File: src/rtl/slot_pkg.sv
// Shared types and constants for the slot-machine bank.
package slot_pkg;

    localparam int          DIGIT_W   = 4;
    localparam logic [15:0] LFSR_TAPS = 16'hB400;

    typedef enum logic [1:0] {
        IDLE = 2'd0,
        SPIN = 2'd1,
        DONE = 2'd2
    } state_t;

endpackage

File: src/rtl/reel_spinner_if.sv
// Spin control in, reel digits and status out.
interface reel_spinner_if;
    import slot_pkg::*;

    logic               spin;
    logic               tick;
    logic [DIGIT_W-1:0] randNum1;
    logic [DIGIT_W-1:0] randNum2;
    logic [DIGIT_W-1:0] randNum3;
    logic [DIGIT_W-1:0] randNum4;
    logic [3:0]         reel_stopped;
    logic               spinning;
    logic               result_valid;

    // Driver side: the button/strobe source that observes the result.
    modport master (
        output spin, tick,
        input  randNum1, randNum2, randNum3, randNum4,
        input  reel_stopped, spinning, result_valid
    );

    // Spinner side.
    modport slave (
        input  spin, tick,
        output randNum1, randNum2, randNum3, randNum4,
        output reel_stopped, spinning, result_valid
    );
endinterface

File: src/rtl/reel_spinner_reel_digit.sv
// One reel: a 0..DIGIT_MAX wrap counter with parallel load and advance enable.
module reel_digit
    import slot_pkg::*;
#(
    parameter int DIGIT_MAX = 9
) (
    input  logic               clk,
    input  logic               rst,
    input  logic               load,
    input  logic [DIGIT_W-1:0] load_val,
    input  logic               adv,
    output logic [DIGIT_W-1:0] q
);
    localparam logic [DIGIT_W-1:0] DMAX = DIGIT_W'(DIGIT_MAX);

    // Load wins over advance; advance wraps DIGIT_MAX back to 0.
    always_ff @(posedge clk) begin
        if (rst)
            q <= '0;
        else if (load)
            q <= load_val;
        else if (adv)
            q <= (q == DMAX) ? '0 : q + 1'b1;
    end
endmodule

File: src/rtl/reel_spinner.sv
// Four-reel spinner: LFSR seeds the reels on a spin edge, reels cycle on
// tick and stop on a staggered schedule, then a one-cycle result pulse.
module reel_spinner
    import slot_pkg::*;
#(
    parameter int          DIGIT_MAX     = 9,
    parameter int          SPIN_TICKS    = 200,
    parameter int          STAGGER_TICKS = 50,
    parameter logic [15:0] LFSR_SEED     = 16'hACE1
) (
    input  logic            clk,
    input  logic            rst,
    reel_spinner_if.slave   bus
);
    localparam int LAST = SPIN_TICKS + 3*STAGGER_TICKS;
    // One spare count above LAST so the post-increment never wraps.
    localparam int CW   = $clog2(LAST + 2);
    localparam logic [DIGIT_W-1:0] DMAX = DIGIT_W'(DIGIT_MAX);

    logic [15:0]   lfsr;
    logic          spin_q;
    state_t        state;
    logic [CW-1:0] tick_cnt;
    logic [3:0]    stopped;
    logic          spinning_r;
    logic          rv_r;

    logic          spin_rise;
    logic          start;
    logic          run;
    logic [3:0]    in_window;
    logic [3:0]    adv;
    logic [3:0][DIGIT_W-1:0] load_val;
    logic [3:0][DIGIT_W-1:0] q;

    assign spin_rise = bus.spin & ~spin_q;
    // A rise while spinning is ignored, so only IDLE/DONE may (re)start.
    assign start     = spin_rise && (state != SPIN);
    assign run       = (state == SPIN) && bus.tick;

    // Free-running Galois LFSR; nonzero seed keeps it off the all-zero state.
    always_ff @(posedge clk) begin
        if (rst)
            lfsr <= LFSR_SEED;
        else
            lfsr <= (lfsr >> 1) ^ (lfsr[0] ? LFSR_TAPS : 16'h0000);
    end

    // Spin edge detector; resets high so a button held through reset is inert.
    always_ff @(posedge clk) begin
        if (rst)
            spin_q <= 1'b1;
        else
            spin_q <= bus.spin;
    end

    genvar k;
    generate
        for (k = 0; k < 4; k++) begin : g_reel
            localparam logic [CW-1:0] LIM = CW'(SPIN_TICKS + k*STAGGER_TICKS);
            logic [DIGIT_W-1:0] nib;

            assign nib          = lfsr[4*k +: 4];
            // Nibbles above DIGIT_MAX fold down once (DIGIT_MAX >= 7 keeps this in range).
            assign load_val[k]  = (nib > DMAX) ? DIGIT_W'(nib - DMAX - 1'b1) : nib;
            assign in_window[k] = (tick_cnt < LIM);
            assign adv[k]       = run && in_window[k];

            reel_digit #(.DIGIT_MAX(DIGIT_MAX)) u_reel (
                .clk      (clk),
                .rst      (rst),
                .load     (start),
                .load_val (load_val[k]),
                .adv      (adv[k]),
                .q        (q[k])
            );
        end
    endgenerate

    // Control FSM and stop scheduler; all status outputs registered here.
    always_ff @(posedge clk) begin
        if (rst) begin
            state      <= IDLE;
            tick_cnt   <= '0;
            stopped    <= 4'hF;
            spinning_r <= 1'b0;
            rv_r       <= 1'b0;
        end else begin
            rv_r <= 1'b0;
            case (state)
                IDLE, DONE: begin
                    if (spin_rise) begin
                        state      <= SPIN;
                        tick_cnt   <= '0;
                        stopped    <= 4'h0;
                        spinning_r <= 1'b1;
                    end else begin
                        state <= IDLE;
                    end
                end
                SPIN: begin
                    if (bus.tick) begin
                        tick_cnt <= tick_cnt + 1'b1;
                        stopped  <= stopped | ~in_window;
                        if (tick_cnt == CW'(LAST)) begin
                            state      <= DONE;
                            spinning_r <= 1'b0;
                            rv_r       <= 1'b1;
                        end
                    end
                end
                default: begin
                    state      <= IDLE;
                    spinning_r <= 1'b0;
                end
            endcase
        end
    end

    assign bus.randNum1     = q[0];
    assign bus.randNum2     = q[1];
    assign bus.randNum3     = q[2];
    assign bus.randNum4     = q[3];
    assign bus.reel_stopped = stopped;
    assign bus.spinning     = spinning_r;
    assign bus.result_valid = rv_r;
endmodule
File: src/flat_wrapper.sv
// flat-port wrapper written by rule: the top's interface ports become plain ports
module reel_spinner_flat import slot_pkg::*;
#(
    parameter int          DIGIT_MAX     = 9,
    parameter int          SPIN_TICKS    = 200,
    parameter int          STAGGER_TICKS = 50,
    parameter logic [15:0] LFSR_SEED     = 16'hACE1
)
  (clk, rst, bus_spin, bus_tick, bus_randNum1, bus_randNum2, bus_randNum3, bus_randNum4, bus_reel_stopped, bus_spinning, bus_result_valid);
  reel_spinner_if bus_i ();
  input  logic clk;
  input  logic rst;
  input wire logic [$bits(bus_i.spin)-1:0] bus_spin;
  input wire logic [$bits(bus_i.tick)-1:0] bus_tick;
  output wire logic [$bits(bus_i.randNum1)-1:0] bus_randNum1;
  output wire logic [$bits(bus_i.randNum2)-1:0] bus_randNum2;
  output wire logic [$bits(bus_i.randNum3)-1:0] bus_randNum3;
  output wire logic [$bits(bus_i.randNum4)-1:0] bus_randNum4;
  output wire logic [$bits(bus_i.reel_stopped)-1:0] bus_reel_stopped;
  output wire logic [$bits(bus_i.spinning)-1:0] bus_spinning;
  output wire logic [$bits(bus_i.result_valid)-1:0] bus_result_valid;
  assign bus_i.spin = bus_spin;
  assign bus_i.tick = bus_tick;
  assign bus_randNum1 = bus_i.randNum1;
  assign bus_randNum2 = bus_i.randNum2;
  assign bus_randNum3 = bus_i.randNum3;
  assign bus_randNum4 = bus_i.randNum4;
  assign bus_reel_stopped = bus_i.reel_stopped;
  assign bus_spinning = bus_i.spinning;
  assign bus_result_valid = bus_i.result_valid;
  reel_spinner #(.DIGIT_MAX(DIGIT_MAX), .SPIN_TICKS(SPIN_TICKS), .STAGGER_TICKS(STAGGER_TICKS), .LFSR_SEED(LFSR_SEED)) u_core (.clk(clk), .rst(rst), .bus(bus_i));
endmodule
File: config.mk
export PLATFORM = ihp-sg13g2
export DESIGN_NAME = reel_spinner_flat
export DESIGN_NICKNAME = d
export VERILOG_FILES = /design/src/rtl/slot_pkg.sv /design/src/rtl/reel_spinner_if.sv /design/src/rtl/reel_spinner_reel_digit.sv /design/src/rtl/reel_spinner.sv /design/src/flat_wrapper.sv
export SDC_FILE = /design/constraint.sdc
export NUM_CORES = 1
export LEC_CHECK = 0
export BUFFER_PORTS_ARGS = -buffer_cell sg13g2_buf_2
export CAP_MARGIN = 15
export CORE_MARGIN = 24
export CORE_UTILIZATION = 40
export CTS_BUF_LIST = sg13g2_buf_8
export DETAILED_ROUTE_END_ITERATION = 16
export GPL_ROUTABILITY_DRIVEN = 0
export PLACE_DENSITY = 0.72
export SYNTH_ARGS = -nofsm -noshare
export SYNTH_HDL_FRONTEND = slang
export SYNTH_SLANG_ARGS = --single-unit
File: constraint.sdc
create_clock -name clk -period 1.1 [get_ports clk]
set_input_delay 0.11 -clock clk [delete_from_list [all_inputs] [get_ports clk]]
set_output_delay 0.11 -clock clk [all_outputs]
set_load 0.01 [all_outputs]
==> flow_metrics.env, run 1 <==
export IMPL_slowest_delay_ns=0.21
export IMPL_critPathRequiredTime_ns=1.13
export IMPL_clkPwrFrac=0.277
export IMPL_syn_area_per_cell_sq_um=16.8
export IMPL_track_usage=0.0505
export IMPL_grt_pass1_wl_mm=13.8
export IMPL_drtIter0Drc=186
export IMPL_path_class="reg -> reg"
export IMPL_start_util=0.422
export IMPL_timing_final_crit_share=1.04
export IMPL_swShare=0.165
export IMPL_ctsHoldBuffers=0
export IMPL_clock_root_buffer="buf_8"
export IMPL_num_rows=27
export IMPL_clk_latency_ns=0.17
export IMPL_gr_total_overflow=0
export IMPL_wl_mm=8.80
export IMPL_p_leak_nw=337
export IMPL_n_tap_cell=0
export IMPL_hold_slack_ns=0.120
export IMPL_grt_pass1_vias=2213
export IMPL_drv_fanout=0
export IMPL_ant_nets=0
export IMPL_hold_path_class="in -> reg"
export IMPL_seqPwrFrac=0.658
export IMPL_combPwrFrac=0.065
export IMPL_syn_area_sq_um=4630
export IMPL_clockBufferDepth=2
export IMPL_violations="negative setup slack"
export IMPL_pin_count=26
export IMPL_wire_per_inst_microns=21.5
export IMPL_status="finished with violations"
export IMPL_cts_tree="built"
export IMPL_endpoint_kind="flop"
export IMPL_finClkSkew_ns=0.00273
export IMPL_rsz0062_at_grt="true"
export IMPL_grt_start_max_net_pins=9
export IMPL_n_antenna_cell=0
export IMPL_irDropWorstVdd_mv=6.85
export IMPL_dieArea_sq_um=24200
export IMPL_setup_ws_ns=-0.0429
export IMPL_slowest_stage="dfrbpq_2"
export IMPL_setup_tns_ns=-0.135
export IMPL_critPathArrivalTime_ns=1.17
export IMPL_port_buffers=25
export IMPL_grt_antenna_before_repair=0
export IMPL_drv_slew=0
export IMPL_postLayoutCoreUtil=0.550
export IMPL_cap_violations=0
export IMPL_hpwl_mm=6.47
export IMPL_critPathBufInv=1
export IMPL_drive_above_1_share=0.200
export IMPL_htree_num_levels=3
export IMPL_crit_path_start_kind="flop"
export IMPL_path_clk_slew_ns=0.03
export IMPL_drc=0
export IMPL_viasPerCell=5.60
export IMPL_seq_area_frac_synth=0.529
export IMPL_hold_violations=0
export IMPL_post_route_min_period_ns=1.14
export IMPL_core_sq_um=11000
export IMPL_p_per_area_nw_per_um2=645
export IMPL_area_delta_synth_final_pct=30.4
export IMPL_cts_buffers=9
export IMPL_yosys_warnings=1
export IMPL_cp_max_fo=5
export IMPL_critical_path_top_delay_family="compound AO/OA/AOI/OAI gates"
export IMPL_fillers=622
export IMPL_layout_nets=408
export IMPL_die_w_microns=156
export IMPL_ys_seq_elements=50
export IMPL_die_h_microns=156
export IMPL_internal_power_mw=3.25
export IMPL_dpl_worst_slack_ns=-0.0528
export IMPL_postSynthCellCount=276
export IMPL_clock_sinks=50
export IMPL_cpMostUsedCell="a221oi_1"
export IMPL_fmax_mhz=875
export IMPL_path_cells="or2_1 -> a221oi_1 -> buf_2 -> nand2_2 -> mux2_1 -> a221oi_1"
export IMPL_layout_common_cells="50 x tiehi, 43 x dfrbpq_1, 39 x buf_2, 33 x buf_1, 26 x o21ai_1"
export IMPL_maxSlewHeadroom=0.912
export IMPL_setup_viol=6
export IMPL_tightest_slew_ns=0.222
export IMPL_final_common_cell="tiehi"
export IMPL_firstDrtPassIters=4
export IMPL_via_count=2291
export IMPL_ys_types=28
export IMPL_power_switching_uw=641
==> layout make-up <==
cell class / count / area [sq um] / area share
Clock buffer: 9 / 212 / 0.0352
Clock inverter: 7 / 38.1 / 0.00631
Inverter: 14 / 76.2 / 0.0126
Multi-Input combinational cell: 200 / 2100 / 0.349
Sequential cell: 50 / 2460 / 0.408
Tie cell: 50 / 363 / 0.0601
Timing Repair Buffer: 79 / 780 / 0.129
==> sequential cells by signal, indices dropped and copies added (netlist names) <==
name and cells:
u_core.state 2, u_core.bus.result_valid 1, u_core.g_reel.u_reel.q 16, u_core.bus.spinning 1
u_core.spin_q 1, u_core.lfsr 16, u_core.tick_cnt 9, u_core.bus.reel_stopped 4
==> metal layers <==
layer,wire length (microns),GRT usage,up-vias
Metal1,-,-,1211
Metal2,4760,0.133,1014
Metal3,3670,0.0759,64
Metal4,344,0,2
Metal5,19,0,-
==> final timing paths <==
kind / start / endpoint / slack [ns] / cells past startpoint
min reg2reg: u_core.lfsr[4] / u_core.lfsr[3] / 0.28 / 1
min: bus_spin / u_core.spin_q / 0.12 / 2
max reg2reg: u_core.tick_cnt[6] / u_core.g_reel[2].u_reel.q[1] / -0.04 / 6
max: u_core.tick_cnt[6] / u_core.g_reel[2].u_reel.q[1] / -0.04 / 6
==> repair_timing <==
| item | CTS | global route |
|---|---|---|
| endpoints found under the setup margin | 13 | 24 |
| setup buffers | 3 | 10 |
| endpoints found under the hold margin | 0 | 0 |
| pin swaps | 4 | 26 |
| gates resized for setup | 8 | 30 |
==> power groups by stage <==
| stage | sequential, mW | clock (mW) | combinational [mW] |
|---|---|---|---|
| global placement | 2.58 | 0 | 0.231 |
| global route | 2.57 | 1.17 | 0.283 |
| detailed placement | 2.59 | 0 | 0.234 |
| finish | 2.56 | 1.08 | 0.252 |
| floorplan | 2.58 | 0 | 0.145 |
| CTS | 2.56 | 1.10 | 0.239 |
==> cells by family (layout without fill, tap and decap cells) <==
family,count (synthesis),after routing,share of synthesized area
flops,50,50,0.529
compound gates,57,57,0.123
buf+inv,25,109,0.0408
simple gates,123,123,0.240
mux,4,4,0.0157
xor+xnor,16,16,0.0502
other cells,1,50,0.00157
==> worst register-to-register path, stage by stage, from the launching register on <==
cell and delay, ns:
dfrbpq_2 0.21, or2_1 0.12, a221oi_1 0.17, buf_2 0.16, nand2_2 0.06, mux2_1 0.14
a221oi_1 0.15
==> cell usage after synthesis <==
master | number | area (sq um)
o21ai_1 | 26 | 236
a22oi_1 | 2 | 21.7
or2_1 | 10 | 90.7
nor2_1 | 25 | 181
nand3b_1 | 4 | 50.8
or3_1 | 1 | 12.7
nand2_1 | 14 | 102
nor3_1 | 12 | 109
nand3_1 | 10 | 90.7
a221oi_1 | 7 | 102
xnor2_1 | 13 | 189
inv_1 | 14 | 76.2
nor4_1 | 3 | 32.7
and4_1 | 2 | 29.0
a21o_1 | 3 | 38.1
tiehi | 1 | 7.26
nand4_1 | 7 | 76.2
buf_8 | 2 | 47.2
mux2_1 | 4 | 72.6
xor2_1 | 3 | 43.5
dfrbpq_1 | 50 | 2450
and2_1 | 6 | 54.4
and3_1 | 2 | 25.4
or4_1 | 2 | 29.0
a21oi_1 | 19 | 172
nand2b_1 | 9 | 81.6
buf_1 | 9 | 65.3
nor2b_1 | 16 | 145
==> metrics by stage <==
step | std cells | area (sq um) | power (mW)
6_report | 409 | 6040 | 3.89
4_1_cts | 399 | 5780 | 3.90
5_1_grt | 409 | 6040 | 4.03
3_3_place_gp | 380 | 5480 | 2.81
3_5_place_dp | 380 | 5480 | 2.82
2_1_floorplan | 325 | 4990 | 2.73
Note: power is estimated with default switching activity, not from simulation.
==> run 2: changes to the inputs <==
--- a/config.mk
+++ b/config.mk
@@ -8,11 +8,12 @@
 export BUFFER_PORTS_ARGS = -buffer_cell sg13g2_buf_2
 export CAP_MARGIN = 15
 export CORE_MARGIN = 24
-export CORE_UTILIZATION = 40
+export CORE_UTILIZATION = 25
 export CTS_BUF_LIST = sg13g2_buf_8
 export DETAILED_ROUTE_END_ITERATION = 16
 export GPL_ROUTABILITY_DRIVEN = 0
-export PLACE_DENSITY = 0.72
+export PLACE_DENSITY = 0.53
 export SYNTH_ARGS = -nofsm -noshare
 export SYNTH_HDL_FRONTEND = slang
 export SYNTH_SLANG_ARGS = --single-unit
+export TNS_END_PERCENT = 1
==> flow_metrics.env, run 2 (synthesis gave the netlist of run 1 again) <==
export IMPL_status="finished with violations"
export IMPL_violations="negative setup slack"
export IMPL_endpoint_kind="flop"
export IMPL_finClkSkew_ns=0.00227
export IMPL_critPathRequiredTime_ns=1.13
export IMPL_rsz0062_at_grt="true"
export IMPL_p_leak_nw=765
export IMPL_largestRegisters="u_core.g_reel.u_reel.q (16), u_core.lfsr (16), u_core.tick_cnt (9)"
export IMPL_dieArea_sq_um=33900
export IMPL_placed_cells=398
export IMPL_ff2ff_path_depth=7
export IMPL_critPathArrivalTime_ns=1.18
export IMPL_clkPwrFrac=0.278
export IMPL_drc=0
export IMPL_layout_common_cells="50 x tiehi, 49 x buf_1, 43 x dfrbpq_1, 37 x buf_2, 26 x o21ai_1"
export IMPL_grt_pass1_wl_mm=14.1
export IMPL_cp_max_fo=6
export IMPL_via_count=2246
export IMPL_path_clk_slew_ns=0.03
export IMPL_tightest_slew_ns=0.229
export IMPL_cap_violations=0
export IMPL_area_delta_synth_final_pct=30.4
export IMPL_final_common_cell="tiehi"
export IMPL_setup_ws_ns=-0.0480
export IMPL_n_antenna_cell=0
export IMPL_grt_start_max_net_pins=9
export IMPL_port_buffers=25
export IMPL_start_util=0.258
export IMPL_seqPwrFrac=0.658
export IMPL_n_tap_cell=0
export IMPL_stdcell_count=422
export IMPL_path_class="reg -> reg"
export IMPL_crit_path_start_kind="flop"
export IMPL_clock_root_buffer="buf_8"
export IMPL_post_route_min_period_ns=1.15
export IMPL_gr_total_overflow=0
export IMPL_drv_fanout=0
export IMPL_clk_latency_ns=0.18
export IMPL_dpl_worst_slack_ns=-0.0831
export IMPL_irDropWorstVdd_mv=14.3
export IMPL_core_sq_um=18000
export IMPL_grt_pass1_vias=2228
export IMPL_power_switching_uw=645
export IMPL_num_rows=35
export IMPL_die_w_microns=184
export IMPL_viasPerCell=5.32
export IMPL_layout_nets=422
export IMPL_setup_viol=5
export IMPL_dr_wl_metal3_mm=3.62
export IMPL_drtIter0Drc=121
export IMPL_swShare=0.166
export IMPL_hold_path_class="in -> reg"
export IMPL_drive_above_1_share=0.175
export IMPL_ctsHoldBuffers=0
export IMPL_clock_sinks=50
export IMPL_maxSlewHeadroom=0.909
export IMPL_wl_metal2_mm=5.35
export IMPL_cts_tree="built"
export IMPL_drv_slew=0
export IMPL_pin_count=26
export IMPL_wl_mm=9.14
export IMPL_track_usage=0.0372
export IMPL_combPwrFrac=0.064
export IMPL_wire_per_inst_microns=21.7
export IMPL_hold_violations=0
export IMPL_fmax_mhz=871
export IMPL_min_path_cells=2
export IMPL_grt_antenna_before_repair=0
export IMPL_ant_nets=0
export IMPL_clockBufferDepth=2
export IMPL_timing_final_crit_share=1.04
export IMPL_p_per_area_nw_per_um2=645
export IMPL_route_metal4_wl_microns=166
export IMPL_firstDrtPassIters=4
export IMPL_cts_buffers=9
export IMPL_hpwl_mm=7.12
export IMPL_htree_num_levels=3
export IMPL_die_h_microns=184
export IMPL_internal_power_mw=3.25
[run 2: cell count changes in the layout (fill, tap and decap cells not counted), sizes merged]
cell and change:
inv -1, buf +14
[run 2: stage by stage]
stage               hold WS, ns  power (mW)  instance area (sq um)  utilization  setup TNS [ns]
floorplan                 0.171        2.73                   4990            -         -0.0390
global placement          0.268        2.83                   5580        0.310          -0.380
detailed placement        0.275        2.83                   5580        0.310          -0.853
CTS                       0.102        3.93                   5910        0.329         -0.0770
global route              0.108        4.05                   6040        0.336           -1.18
finish                    0.112        3.89                   6040        0.336         -0.0904
[run 2: power by group through the flow]
stage	clock network, mW	registers [mW]	logic (mW)
detailed placement	0	2.59	0.243
CTS	1.12	2.56	0.247
global route	1.19	2.57	0.281
finish	1.08	2.56	0.247
global placement	0	2.58	0.241
floorplan	0	2.58	0.145
[run 2: worst max-delay path, stage by stage, from the launching register on]
cell	delay, ns
dfrbpq_2	0.21
buf_1	0.08
nand4_1	0.09
o21ai_1	0.18
nor3_2	0.06
buf_2	0.09
mux2_1	0.13
a221oi_1	0.15
[run 2: path summary, 6_finish.rpt]
kind | startpoint | to | slack (ns)
setup / recovery | u_core.tick_cnt[4] | u_core.g_reel[1].u_reel.q[1] | -0.05
hold / removal | rst | u_core.g_reel[2].u_reel.q[3] | 0.11
setup reg to reg | u_core.tick_cnt[4] | u_core.g_reel[1].u_reel.q[1] | -0.05
hold reg to reg | u_core.lfsr[15] | u_core.lfsr[14] | 0.28
[run 2: per-layer routing]
metal	vias up	part of all wire	global-route usage
Metal1	1232	-	-
Metal4	0	0.018	0
Metal3	45	0.40	0.0536
Metal5	-	0	0
Metal2	969	0.59	0.100
[run 2: timing repair]
action                                  4_1_cts  5_1_grt
pin swaps                                     9       13
setup buffers                                 5        4
endpoints found under the setup margin       23       29
gates resized for setup                      11       21
[run 2: final cells by class]
class	instances	area [sq um]
multi-input combinational	200	2050
clock inverter	6	32.7
inverter	14	76.2
fill	1211	11900
tie	50	363
clock buffer	9	212
sequential	50	2460
timing repair buffer	93	838
==> run 3: changes to the inputs <==
--- a/config.mk
+++ b/config.mk
@@ -7,12 +7,15 @@
 export LEC_CHECK = 0
 export BUFFER_PORTS_ARGS = -buffer_cell sg13g2_buf_2
 export CAP_MARGIN = 15
+export CELL_PAD_IN_SITES_DETAIL_PLACEMENT = 1
+export CELL_PAD_IN_SITES_GLOBAL_PLACEMENT = 1
 export CORE_MARGIN = 24
 export CORE_UTILIZATION = 25
-export CTS_BUF_LIST = sg13g2_buf_8
+export CTS_BUF_LIST = sg13g2_buf_8 sg13g2_buf_16
+export CTS_CLUSTER_DIAMETER = 50
 export DETAILED_ROUTE_END_ITERATION = 16
 export GPL_ROUTABILITY_DRIVEN = 0
-export PLACE_DENSITY = 0.53
+export PLACE_DENSITY = 0.6
 export SYNTH_ARGS = -nofsm -noshare
 export SYNTH_HDL_FRONTEND = slang
 export SYNTH_SLANG_ARGS = --single-unit
==> flow_metrics.env, run 3 (synthesis gave the netlist of run 1 again) <==
export IMPL_viasPerCell=5.36
export IMPL_tightest_slew_ns=0.200
export IMPL_wire_per_inst_microns=24.3
export IMPL_grt_start_max_net_pins=9
export IMPL_rsz0062_at_grt="true"
export IMPL_cpMostUsedCell="buf_1"
export IMPL_endpoint_kind="flop"
export IMPL_cap_violations=0
export IMPL_clock_sinks=50
export IMPL_ctsHoldBuffers=0
export IMPL_power_switching_uw=683
export IMPL_hold_path_class="in -> reg"
export IMPL_firstDrtPassIters=4
export IMPL_hold_violations=0
export IMPL_path_clk_slew_ns=0.03
export IMPL_clock_root_buffer="buf_8"
export IMPL_p_leak_nw=737
export IMPL_p_per_area_nw_per_um2=660
export IMPL_start_util=0.258
export IMPL_setup_ws_ns=-0.0597
export IMPL_seqPwrFrac=0.651
export IMPL_route_metal4_wl_microns=85
export IMPL_cp_max_fo=6
export IMPL_combPwrFrac=0.065
export IMPL_finClkSkew_ns=0.00242
export IMPL_irDropWorstVdd_mv=9.32
export IMPL_timing_final_crit_share=1.05
export IMPL_setup_viol=10
export IMPL_post_route_min_period_ns=1.16
export IMPL_clk_latency_ns=0.18
export IMPL_cts_buffers=9
export IMPL_track_usage=0.0415
export IMPL_hpwl_mm=7.77
export IMPL_grt_pass1_vias=2399
export IMPL_die_h_microns=184
export IMPL_maxSlewHeadroom=0.920
export IMPL_fmax_mhz=862
export IMPL_internal_power_mw=3.26
export IMPL_num_rows=35
export IMPL_gr_total_overflow=0
export IMPL_path_class="reg -> reg"
export IMPL_drc=0
export IMPL_grt_antenna_before_repair=0
export IMPL_clkPwrFrac=0.284
export IMPL_dieArea_sq_um=33900
export IMPL_drv_fanout=0
export IMPL_via_count=2220
export IMPL_critPathArrivalTime_ns=1.22
export IMPL_largestRegisters="u_core.g_reel.u_reel.q (16), u_core.lfsr (16), u_core.tick_cnt (9)"
export IMPL_layout_nets=413
export IMPL_n_antenna_cell=0
export IMPL_final_area_sq_um=5970
export IMPL_drtIter0Drc=106
export IMPL_wl_mm=10.1
export IMPL_wl_metal2_mm=5.89
export IMPL_violations="negative setup slack"
export IMPL_critPathRequiredTime_ns=1.16
export IMPL_ant_nets=0
export IMPL_post_dp_cell_area_sq_um=5570
export IMPL_core_sq_um=18000
export IMPL_layout_common_cells="50 x tiehi, 44 x dfrbpq_1, 42 x buf_1, 35 x buf_2, 26 x o21ai_1"
export IMPL_crit_path_start_kind="flop"
export IMPL_die_w_microns=184
export IMPL_n_tap_cell=0
export IMPL_drv_slew=0
export IMPL_slowest_delay_ns=0.22
export IMPL_top_layer_used="Metal4"
export IMPL_drive_above_1_share=0.171
export IMPL_cts_tree="built"
export IMPL_final_common_cell="tiehi"
export IMPL_swShare=0.173
export IMPL_pin_count=26
export IMPL_port_buffers=25
export IMPL_area_delta_synth_final_pct=29.0
export IMPL_htree_num_levels=3
export IMPL_status="finished with violations"
export IMPL_total_power_mw=3.94
export IMPL_slowest_stage="dfrbpq_2"
export IMPL_path_cells="buf_1 -> and4_2 -> nand4_1 -> o21ai_1 -> buf_1 -> a21oi_1"
export IMPL_dr_wl_metal3_mm=4.10
export IMPL_clockBufferDepth=2
export IMPL_grt_pass1_wl_mm=15.8
run 3: cell type report:
cell class / count / area (sq um)
fillers: 1322 / 12000
flip-flops and latches: 50 / 2460
multi-input cells: 200 / 2060
repair buffers: 84 / 760
tie cells: 50 / 363
clock buffers: 9 / 212
inverters: 14 / 76.2
clock inverters: 7 / 38.1
run 3: what timing repair did:
item,4_1_cts,5_1_grt
pin swaps,7,15
setup buffers,2,4
endpoints found under the setup margin,18,28
resized for setup,13,15
gates cloned,0,0
run 3: power groups by stage:
stage / clock network, mW / logic (mW) / registers, mW
2_1_floorplan: 0 / 0.145 / 2.58
3_3_place_gp: 0 / 0.245 / 2.58
3_5_place_dp: 0 / 0.248 / 2.59
4_1_cts: 1.16 / 0.253 / 2.56
5_1_grt: 1.24 / 0.291 / 2.57
6_report: 1.12 / 0.257 / 2.56
run 3: path summary, 6_finish.rpt:
kind / from / endpoint / slack (ns) / cells past startpoint
worst min register to register: u_core.lfsr[4] / u_core.lfsr[3] / 0.29 / 1
worst max register to register: u_core.tick_cnt[4] / u_core.bus.spinning / -0.06 / 6
worst min-delay path: bus_spin / u_core.spin_q / 0.12 / 2
worst max-delay path: u_core.tick_cnt[4] / u_core.bus.spinning / -0.06 / 6
run 3: worst max-delay path, delay by kind of cell, from the launching register on:
family | cells | cell delay, ns
flops | 1 | 0.22
buf+inv | 2 | 0.20
simple gates | 2 | 0.38
compound gates | 2 | 0.24
run 3: through the flow:
step                hold WS (ns)  setup slack, ns  setup TNS (ns)  cells  utilization
detailed placement         0.281          -0.0795          -0.687    394        0.310
global placement           0.272          -0.0742          -0.461    394        0.310
CTS                        0.106          -0.0640          -0.227    412        0.327
floorplan                  0.171          -0.0222         -0.0390    325            -
global route               0.117           -0.139           -1.52    414        0.332
finish                     0.122          -0.0597          -0.277    414        0.332
run 3: routing by layer:
metal | vias to the layer above | global-route usage
Metal5 | - | 0
Metal3 | 16 | 0.0641
Metal4 | 0 | 0
Metal2 | 982 | 0.107
Metal1 | 1222 | -
